**src/rtl/fetch_prefetch_queue.sv**
```systemverilog
// Prefetching fetch stage: sequential reads, in-order responses buffered
// with their PC in a DEPTH-entry queue ahead of decode; redirect flushes.
module fetch_prefetch_queue #(
  parameter int          XLEN     = 32,
  parameter int          DEPTH    = 4,
  parameter logic [31:0] RESET_PC = 32'h0,
  localparam int         AW       = $clog2(DEPTH),
  localparam int         CW       = $clog2(DEPTH+1)
) (
  input  logic            clock,
  input  logic            reset,
  input  logic            redirect_valid,
  input  logic [XLEN-1:0] redirect_pc,
  output logic            mem_read_enable,
  output logic [XLEN-1:0] mem_read_address,
  input  logic            mem_read_valid,
  input  logic [XLEN-1:0] mem_read_value,
  output logic            instr_valid,
  input  logic            instr_ready,
  output logic [XLEN-1:0] instr,
  output logic [XLEN-1:0] instr_pc,
  output logic [CW-1:0]   queue_count,
  output logic            protocol_error
);

  // discard can pile up across back-to-back redirects
  localparam int DW = CW + 4;

  logic [XLEN-1:0] fetch_pc_q, fetch_pc_d;
  logic [XLEN-1:0] resp_pc_q, resp_pc_d;
  logic [CW-1:0]   out_q, out_d;
  logic [CW-1:0]   cnt_q, cnt_d;
  logic [DW-1:0]   disc_q, disc_d;
  logic [AW-1:0]   head_q, head_d;
  logic [AW-1:0]   tail_q, tail_d;
  logic            perr_q, perr_d;
  logic [XLEN-1:0] word_q [DEPTH];
  logic [XLEN-1:0] pcs_q  [DEPTH];

  logic [XLEN-1:0] tgt;
  logic [CW:0]     occ;
  logic            issue, rsp_drop, rsp_acc, rsp_err, deq;

  assign tgt      = redirect_pc & ~XLEN'(3);
  assign occ      = {1'b0, cnt_q} + {1'b0, out_q};
  assign issue    = !reset && !redirect_valid
                    && (occ < (CW+1)'(DEPTH));
  assign rsp_drop = mem_read_valid && (disc_q != '0);
  assign rsp_acc  = mem_read_valid && (disc_q == '0)
                    && (out_q != '0);
  assign rsp_err  = mem_read_valid && (disc_q == '0)
                    && (out_q == '0);
  assign deq      = (cnt_q != '0) && instr_ready;

  always_comb begin
    fetch_pc_d = fetch_pc_q;
    resp_pc_d  = resp_pc_q;
    out_d      = out_q;
    cnt_d      = cnt_q;
    disc_d     = disc_q;
    head_d     = head_q;
    tail_d     = tail_q;
    perr_d     = perr_q | rsp_err;
    if (redirect_valid) begin
      fetch_pc_d = tgt;
      resp_pc_d  = tgt;
      out_d      = '0;
      cnt_d      = '0;
      head_d     = '0;
      tail_d     = '0;
      disc_d     = disc_q + DW'(out_q)
                   - DW'(rsp_drop) - DW'(rsp_acc);
    end else begin
      if (issue) fetch_pc_d = fetch_pc_q + XLEN'(4);
      if (rsp_drop) disc_d = disc_q - DW'(1);
      if (rsp_acc) begin
        tail_d    = tail_q + AW'(1);
        resp_pc_d = resp_pc_q + XLEN'(4);
      end
      if (deq) head_d = head_q + AW'(1);
      out_d = out_q + CW'(issue) - CW'(rsp_acc);
      cnt_d = cnt_q + CW'(rsp_acc) - CW'(deq);
    end
  end

  always_ff @(posedge clock) begin
    if (reset) begin
      fetch_pc_q <= RESET_PC[XLEN-1:0];
      resp_pc_q  <= RESET_PC[XLEN-1:0];
      out_q      <= '0;
      cnt_q      <= '0;
      disc_q     <= '0;
      head_q     <= '0;
      tail_q     <= '0;
      perr_q     <= 1'b0;
    end else begin
      fetch_pc_q <= fetch_pc_d;
      resp_pc_q  <= resp_pc_d;
      out_q      <= out_d;
      cnt_q      <= cnt_d;
      disc_q     <= disc_d;
      head_q     <= head_d;
      tail_q     <= tail_d;
      perr_q     <= perr_d;
    end
  end

  always_ff @(posedge clock) begin
    if (!reset && !redirect_valid && rsp_acc) begin
      word_q[tail_q] <= mem_read_value;
      pcs_q[tail_q]  <= resp_pc_q;
    end
  end

  assign mem_read_enable  = issue;
  assign mem_read_address = fetch_pc_q;
  assign instr_valid      = cnt_q != '0;
  assign instr            = instr_valid ? word_q[head_q]
                                        : XLEN'(32'h13);
  assign instr_pc         = instr_valid ? pcs_q[head_q] : '0;
  assign queue_count      = cnt_q;
  assign protocol_error   = perr_q;

endmodule

```
**config.mk**
```make
export PLATFORM = asap7
export DESIGN_NAME = fetch_prefetch_queue
export DESIGN_NICKNAME = d
export VERILOG_FILES = /design/src/rtl/fetch_prefetch_queue.sv
export SDC_FILE = /design/constraint.sdc
export NUM_CORES = 1
export LEC_CHECK = 0
export BUFFER_PORTS_ARGS = -buffer_cell BUFx4_ASAP7_75t_R
export CAP_MARGIN = 20
export CORE_MARGIN = 1.5
export CORE_UTILIZATION = 28
export CORNER = BC
export CTS_BUF_LIST = BUFx4_ASAP7_75t_R BUFx8_ASAP7_75t_R
export DETAILED_ROUTE_END_ITERATION = 6
export PLACE_DENSITY_LB_ADDON = 0.2
export SYNTH_ARGS = -nofsm -noshare
export SYNTH_HDL_FRONTEND = slang
export SYNTH_SLANG_ARGS = --single-unit
```
**constraint.sdc**
```tcl
# times in ps, capacitances in fF
create_clock -name clock -period 450 [get_ports clock]
set_clock_uncertainty 15 [all_clocks]
set_input_delay 0 -clock clock [delete_from_list [all_inputs] [get_ports clock]]
set_output_delay 0 -clock clock [all_outputs]
set_load 10 [all_outputs]
```
==> results of run 1 <==
-- sequential cells by signal (all words and copies together), names as in the netlist, named ones only --
register          count
out_q                 3
protocol_error        1
word_q              128
disc_q                7
resp_pc_q            30
pcs_q               120
head_q                2
mem_read_address     30
tail_q                2
queue_count           3
-- kinds of logic (layout without fill, tap and decap cells) --
kind of cell             Yosys count  count (layout)  synth area share (%)
AO/OA/AOI/OAI                    593             593                  26.1
XOR/XNOR                          40              40                  2.59
adder cells (fa/ha/maj)            3               3                 0.247
buffers and inverters            357             902                  9.08
flip-flops                       328             328                  38.6
other                              1               4                0.0176
AND/OR/NAND/NOR                  643             643                  23.4
-- critical path, cell delays in order, from the launching register on --
cell	delay [ps]
DFFHQNx1	56
AND4x2	43
AO31x2	30
OA21x2	21
FAx1	45
NAND2x1	22
FAx1	38
OR3x1	30
AO211x2	20
AND4x1	17
OR5x1	35
NAND3x1	13
-- layer usage --
metal	up-vias	track usage, %	part of all wire [%]
M1	7583	-	-
M2	10500	16.7	44
M3	747	13.2	46
M4	122	1.93	7.5
M5	0	1.31	2.3
M6	0	0	0
M7	-	0	0
-- worst paths after layout --
check | cells past startpoint | startpoint | slack, ps | end
worst max-delay path | 11 | disc_q[0] | 51 | disc_q[6]
worst min-delay path | 7 | mem_read_value[1] | 6 | word_q[2][1]
worst max register to register | 11 | disc_q[0] | 51 | disc_q[6]
worst min register to register | 2 | word_q[3][1] | 30 | word_q[3][1]
-- area by class of cell --
type / instances / area share [%]
Tie cell: 4 / 0.0572
Clock inverter: 2 / 0.0572
Timing Repair Buffer: 650 / 17.4
Inverter: 182 / 2.61
Clock buffer: 68 / 3.56
Sequential cell: 328 / 31.3
Tap cell: 273 / 2.60
Multi-Input combinational cell: 1279 / 42.4
-- through the flow --
| stage | total power [µW] | cell area, µm² | cells | util (%) | worst slack, ps |
|---|---|---|---|---|---|
| floorplan | 2190 | 248 | 1968 | - | 53.6 |
| global placement | 2300 | 262 | 2266 | 30.0 | 54.7 |
| detailed placement | 2300 | 262 | 2266 | 30.0 | 55.2 |
| CTS | 3410 | 306 | 2786 | 35.0 | 54.6 |
| global route | 3500 | 306 | 2786 | 35.0 | 42.5 |
| finish | 3400 | 306 | 2786 | 35.0 | 50.5 |
-- repair_timing --
action / in CTS / in global routing
endpoints found under the hold margin: 208 / 0
hold buffers: 450 / 0
setup buffers: 0 / 0
-- cell usage in the layout (no fill, tap or decap), drive strengths merged, types with 3 or more instances in the layout --
cell / instances
BUF: 718
NAND2: 331
DFFHQN: 328
OA21: 264
INV: 184
OA211: 133
AND2: 120
AOI21: 74
AO21: 66
OR3: 46
NOR2: 39
XNOR2: 34
OR4: 28
AND3: 27
AO32: 21
OR2: 17
OAI21: 17
AND4: 12
OR5: 11
XOR2: 6
NAND3: 5
OA31: 5
NOR3: 4
TIELO: 4
AOI211: 3
OAI22: 3
AND5: 3
FA: 3
-- power by group through the flow --
stage / Sequential [µW] / Clock, µW / Combinational, µW
after floorplan: 1410 / 0 / 777
after global placement: 1440 / 0 / 860
after detailed placement: 1440 / 0 / 863
after CTS: 1410 / 1050 / 962
after global routing: 1410 / 1090 / 1000
final: 1410 / 1030 / 960
==> flow_metrics.tcl, run 1 <==
set metrics [dict create \
    io_buffers 164 \
    num_vias 19000 \
    p_comb_share_pct 28.3 \
    hold_violations 0 \
    tightest_slew_ps 177 \
    cts.sinks 328 \
    htree_num_levels 2 \
    worstPathRequired_ps 489 \
    clockRootBuffer "BUFx8" \
    yosys_warnings 1 \
    rows 109 \
    ant_nets 0 \
    area_growth_pct 23.4 \
    post_route_cells_drive_above_1_share_pct 52.3 \
    grt_pass1_vias 17700 \
    drc_errors 0 \
    yosysTopAreaCell "DFFHQNx1" \
    synth_area_per_cell_um2 0.126 \
    cts_buffers 41 \
    startpoint_type "flop" \
    clk_latency_ps 65 \
    synth_top_area_share_pct 38.6 \
    wl_per_cell_um 2.23 \
    max_cap_viol_count 0 \
    ys_types 42 \
    yosys_register_bits 328 \
    fin_setup_tns_ps 0 \
    drt-m2-wl_mm 2.75 \
    viasPerCell 6.81 \
    synth_area_leaders "DFFHQNx1, NAND2x1, OA21x2" \
    drt_iter0_drc 343 \
    endpoint_kind "flop" \
    relSlewSlack_pct 44.7 \
    arrival_ps 439 \
    dieArea_um2 1070 \
    syn_inst 1965 \
    p_leak_uw 0.223 \
    path_max_fanout 8 \
    swShare_pct 27.4 \
    cts_tree "done" \
    hp-class "in -> reg" \
    yosys-top-cells-count "NAND2x1, DFFHQNx1, OA21x2" \
    synth.most_common_cell "NAND2x1" \
    fillCellCount 4202 \
    p_seq_share_pct 41.4 \
    seq_area_um2 95.7 \
    critPathKind "reg -> reg" \
    core_area_um2 874 \
    grt-ovfl-total 0 \
    synth_ff_type "DFFHQNx1" \
    syn_area_um2 248 \
    p_per_area_nw_per_um2 11100 \
    hold_slack_ps 6.00 \
    dp_hpwl_mm 3.78 \
    antennaDiodeCount 0 \
    p_clk_share_pct 30.3 \
    drt_pass1_iterations 4 \
    wirelength_mm 6.20 \
    drv_slew 0 \
    setup_violations 0 \
    dr_wl_m3_mm 2.85 \
    fin_nets 2558 \
    die_h_um 32.8 \
    globalplace.congestion 0.523 \
    multi_input_area_um2 130 \
    cts_resized 0 \
    clock_path_buffers 3 \
    seq_area_frac_synth_pct 38.6 \
    wl_m4_um 466 \
    fp.dieW_um 32.8 \
    grt_pass1_wl_mm 9.45 \
    initial_core_util_pct 28.4 \
    fmax_ghz 2.50 \
    switchingPower_uw 930 \
    grt_max_degree 63 \
    min_period_over_period_pct 88.8 \
    async_reset_ff_share_pct 0 \
    grt.total_usage_pct 6.80 \
    layout_min_cycle_time_ps 399 \
    vdd_drop_max_v 0.00293 \
    cts.clk_slew.worst_paths_ps 12 \
    status "complete, no violations" \
    power.internal_uw 2470 \
    io_pins 171 \
    rsz0062_at_grt "false" \
]
No activity file was read; power rests on OpenSTA's default activity.
==> run 2, diff against run 1 <==
- CORE_UTILIZATION: 28 -> 35
==> flow_metrics.tcl, run 2 (same netlist as run 1, synthesis figures left out) <==
set metrics [dict create \
    status "complete, no violations" \
    cts_resized 0 \
    setup_violations 0 \
    tightest_slew_ps 202 \
    vdd_drop_max_v 0.00321 \
    startpoint_type "flop" \
    grt_max_degree 96 \
    cts_tree "done" \
    initial_core_util_pct 35.3 \
    rows 98 \
    total_power_uw 3380 \
    final_common_cell "BUFx2" \
    grt_pass1_wl_mm 9.20 \
    path_cells "AND4x2 -> AO31x2 -> OA21x2 -> FAx1 -> NAND2x1 -> FAx1 -> OR3x1 -> AO211x2 -> AND4x1 -> OR5x1 -> NAND3x1" \
    worst-path-buf-inv 0 \
    path_max_fanout 8 \
    core_area_um2 703 \
    reg2reg_from "disc_q[0]" \
    wirelength_mm 5.92 \
    slowest_stage "DFFHQNx1" \
    p_per_area_nw_per_um2 11100 \
    drt_iter0_drc 337 \
    fillCellCount 3529 \
    die_h_um 29.6 \
    stdcell_area_um2 305 \
    clk_latency_ps 64 \
    dp_cells 2239 \
    fin_setup_tns_ps 0 \
    grt.total_usage_pct 8.05 \
    hold_slack_ps 5.06 \
    ant_nets 0 \
    holdPathEnd "word_q[0][14]" \
    htree_num_levels 2 \
    drv_slew 0 \
    gr-usage-m4_pct 2.05 \
    endpoint_kind "flop" \
    largest_registers "word_q (128), pcs_q (120)" \
    critPathTopFamily "simple AND/OR/NAND/NOR gates" \
    viasPerCell 6.79 \
    critPathKind "reg -> reg" \
    startpoint "disc_q[0]" \
    io_pins 171 \
    wl_per_cell_um 2.14 \
    reg2regPathDepth 11 \
    dp_hpwl_mm 3.54 \
    worstPathRequired_ps 489 \
    drc_errors 0 \
    cpMostUsedCell "FAx1" \
    area_growth_pct 23.0 \
    cts_setup_buffers 0 \
    grt_util_m3_pct 16.2 \
    relSlewSlack_pct 36.8 \
    instances_no_fill 2760 \
    arrival_ps 437 \
    grt-ovfl-total 0 \
    post_route_cells_drive_above_1_share_pct 52.3 \
    cts.clk_slew.worst_paths_ps 13 \
    layout_common_cells "BUFx2, NAND2x1, DFFHQNx1, OA21x2, BUFx4" \
    cp_slowest_stage_delay_ps 56 \
    top_register "word_q" \
    r2r-end "disc_q[6]" \
    antennaDiodeCount 0 \
    max_cap_viol_count 0 \
    grt_pass1_vias 17700 \
    grt_util_m2_pct 19.4 \
    min_period_over_period_pct 88.5 \
    fp.dieW_um 29.6 \
    rrSetupSlack_ps 52 \
    num_vias 18700 \
    cts_buffers 42 \
    rsz0062_at_grt "false" \
    placement.cell_area_um2 261 \
    fin_nets 2555 \
    dieArea_um2 877 \
    fmax_ghz 2.51 \
    cts.sinks 328 \
    io_buffers 164 \
    clockRootBuffer "BUFx8" \
    hp-class "in -> reg" \
    largest_reg_flops 128 \
    grt.busiest_layer "M2" \
    layout_min_cycle_time_ps 398 \
    globalplace.congestion 0.535 \
    clock_path_buffers 3 \
    hold_violations 0 \
    drt_pass1_iterations 4 \
    p_leak_uw 0.222 \
    worst_hold_startpoint "mem_read_value[14]" \
    hold_depth 7 \
]
run 2: cell types whose count changed in the layout (fill, tap and decap cells not counted):
| cell | previous run | this run |
|---|---|---|
| BUFx2 | 450 | 446 |
| INVx2 | 2 | 7 |
| BUFx8 | 54 | 51 |
| BUFx4 | 178 | 182 |
| INVx3 | 1 | 0 |
run 2: what timing repair did:
action,4_1_cts,5_1_grt
hold buffers,446,0
setup endpoints to repair,0,0
hold endpoints to repair,205,0
run 2: report_power, final:
group	internal, µW	switching, µW
Combinational	545	409
Sequential	1300	103
Clock	607	416
Total	2460	928
run 2: cell type report:
type	instances	area [µm²]	area share, %
Clock buffer	69	10.8	3.53
Clock inverter	6	0.394	0.129
Inverter	182	7.99	2.62
Multi-Input combinational cell	1279	130	42.6
Sequential cell	328	95.7	31.4
Tap cell	246	7.17	2.35
Tie cell	4	0.175	0.0574
Timing Repair Buffer	646	52.9	17.4
run 2: per-stage QoR:
stage / setup WS (ps) / util (%)
6_report: 51.7 / 43.4
3_5_place_dp: 54.8 / 37.2
4_1_cts: 53.5 / 43.4
3_3_place_gp: 57.2 / 37.2
2_1_floorplan: 53.6 / -
5_1_grt: 41.5 / 43.4
run 2: metal layers:
| layer | routed length, µm | up-vias |
|---|---|---|
| M5 | 132 | 0 |
| M2 | 2520 | 10300 |
| M3 | 2800 | 742 |
| M1 | - | 7581 |
| M4 | 459 | 126 |
| M6 | 0 | 0 |
| M7 | 0 | - |
run 2: worst max path at each step:
| stage | end | slack (ps) | depth (start not counted) |
|---|---|---|---|
| after floorplan | disc_q[6] | 54 | 12 |
| after global placement | disc_q[6] | 57 | 11 |
| after detailed placement | disc_q[6] | 55 | 11 |
| after CTS | disc_q[6] | 54 | 11 |
| after global routing | disc_q[6] | 42 | 11 |
| final | disc_q[6] | 52 | 11 |
run 2: worst reg2reg max path, stage by stage, from the launching register on:
cell and delay, ps:
DFFHQNx1 56, AND4x2 43, AO31x2 31, OA21x2 22
FAx1 45, NAND2x1 22, FAx1 38, OR3x1 31
AO211x2 20, AND4x1 17, OR5x1 36, NAND3x1 13
==> run 3, diff against run 2 <==
- BUFFER_PORTS_ARGS: -buffer_cell BUFx4_ASAP7_75t_R -> default
- DONT_BUFFER_PORTS: default -> 1
==> flow_metrics.tcl, run 3 (same netlist as run 1, synthesis figures left out) <==
set metrics [dict create \
    status "complete, no violations" \
    drt_pass1_iterations 4 \
    min_period_over_period_pct 89.7 \
    hold_slack_ps 3.73 \
    antennaDiodeCount 0 \
    die_h_um 29.6 \
    grt_pass1_vias 16900 \
    hold_violations 0 \
    drt_iter0_drc 365 \
    ant_nets 0 \
    top_register "word_q" \
    max_cap_viol_count 0 \
    initial_core_util_pct 35.3 \
    p_leak_uw 0.215 \
    slowest_stage "DFFHQNx1" \
    rsz0062_at_grt "false" \
    dp_hpwl_mm 3.51 \
    tightest_slew_ps 224 \
    layout_min_cycle_time_ps 403 \
    cts_buffers 42 \
    dieArea_um2 877 \
    grt.total_usage_pct 7.91 \
    cts.clk_slew.worst_paths_ps 11 \
    grt_max_degree 93 \
    num_vias 18500 \
    final_common_cell "BUFx2" \
    p_per_area_nw_per_um2 11300 \
    cpMostUsedCell "FAx1" \
    critPathKind "reg -> reg" \
    endpoint_kind "flop" \
    post_route_cells_drive_above_1_share_pct 51.1 \
    worstPathRequired_ps 488 \
    viasPerCell 6.85 \
    path_cells "AND4x2 -> AO31x2 -> OA21x2 -> FAx1 -> NAND2x1 -> FAx1 -> OR3x1 -> AO211x2 -> AND4x1 -> OR5x1 -> NAND3x1" \
    clock_path_buffers 3 \
    startpoint_type "flop" \
    htree_num_levels 2 \
    rows 98 \
    drv_slew 0 \
    layout_common_cells "BUFx2, NAND2x1, DFFHQNx1, OA21x2, INVx1" \
    cp_slowest_stage_delay_ps 56 \
    rrSetupSlack_ps 47 \
    drc_errors 0 \
    grt-ovfl-total 0 \
    arrival_ps 441 \
    fp.dieW_um 29.6 \
    cts_tree "done" \
    vdd_drop_max_v 0.00377 \
    path_max_fanout 8 \
    fin_nets 2500 \
    grt_pass1_wl_mm 8.94 \
    clk_latency_ps 65 \
    cts.sinks 328 \
    fin_setup_tns_ps 0 \
    postLayoutCoreUtil_pct 42.1 \
    relSlewSlack_pct 30.1 \
    io_pins 171 \
    io_buffers 0 \
    total_power_uw 3350 \
    area_growth_pct 19.4 \
    wl_per_cell_um 2.19 \
    setup_violations 0 \
    clockRootBuffer "BUFx8" \
    globalplace.congestion 0.532 \
    hp-class "in -> reg" \
    wirelength_mm 5.91 \
    fmax_ghz 2.48 \
    largest_reg_flops 128 \
    core_area_um2 703 \
    largest_registers "word_q (128), pcs_q (120)" \
]
[run 3: cell count changes in the layout (fill, tap and decap cells not counted), sizes merged]
cell	before	now
BUF	715	658
INV	188	183
[run 3: per-layer routing]
layer  wire [µm]  vias up  track usage [%]
M5           138        2             1.52
M1             -     7465                -
M3          2820      840             16.0
M7             0        -                0
M6             0        0                0
M2          2410    10000             18.1
M4           544      133             2.85
[run 3: cell type report]
cell class / count / area (µm²)
Inverter: 182 / 7.99
Fill cell: 3487 / 407
Tie cell: 4 / 0.175
Multi-Input combinational cell: 1279 / 130
Timing Repair Buffer: 591 / 44.5
Clock inverter: 1 / 0.0729
Clock buffer: 67 / 10.6
Tap cell: 246 / 7.17
Sequential cell: 328 / 95.7
[run 3: path summary, 6_finish.rpt]
kind	cells after the start	start	to
worst max-delay path	11	disc_q[0]	disc_q[6]
worst max register to register	11	disc_q[0]	disc_q[6]
worst min register to register	1	resp_pc_q[21]	pcs_q[0][21]
worst min-delay path	7	mem_read_valid	disc_q[1]
[run 3: through the flow]
| stage | cells | setup slack [ps] | area (µm²) |
|---|---|---|---|
| 2_1_floorplan | 1968 | 53.6 | 248 |
| 3_3_place_gp | 2073 | 56.6 | 245 |
| 3_5_place_dp | 2073 | 51.9 | 245 |
| 4_1_cts | 2571 | 49.6 | 287 |
| 5_1_grt | 2698 | 35.8 | 296 |
| 6_report | 2698 | 46.5 | 296 |
[run 3: repair_timing]
| item | in CTS | in global routing |
|---|---|---|
| hold endpoints to repair | 265 | 67 |
| setup buffers | 0 | 0 |
| hold buffers | 430 | 127 |
[run 3: power by group]
| part | internal, µW | total, µW | switching (µW) |
|---|---|---|---|
| Combinational | 533 | 944 | 411 |
| Sequential | 1300 | 1410 | 103 |
| Clock | 598 | 1000 | 405 |
| Total | 2430 | 3350 | 919 |
[run 3: critical path, delay by kind of cell (launching register included)]
kind	cells	cell delay, ps
flops	1	56
compound gates	3	70
fa+ha+maj	2	84
simple gates	6	161
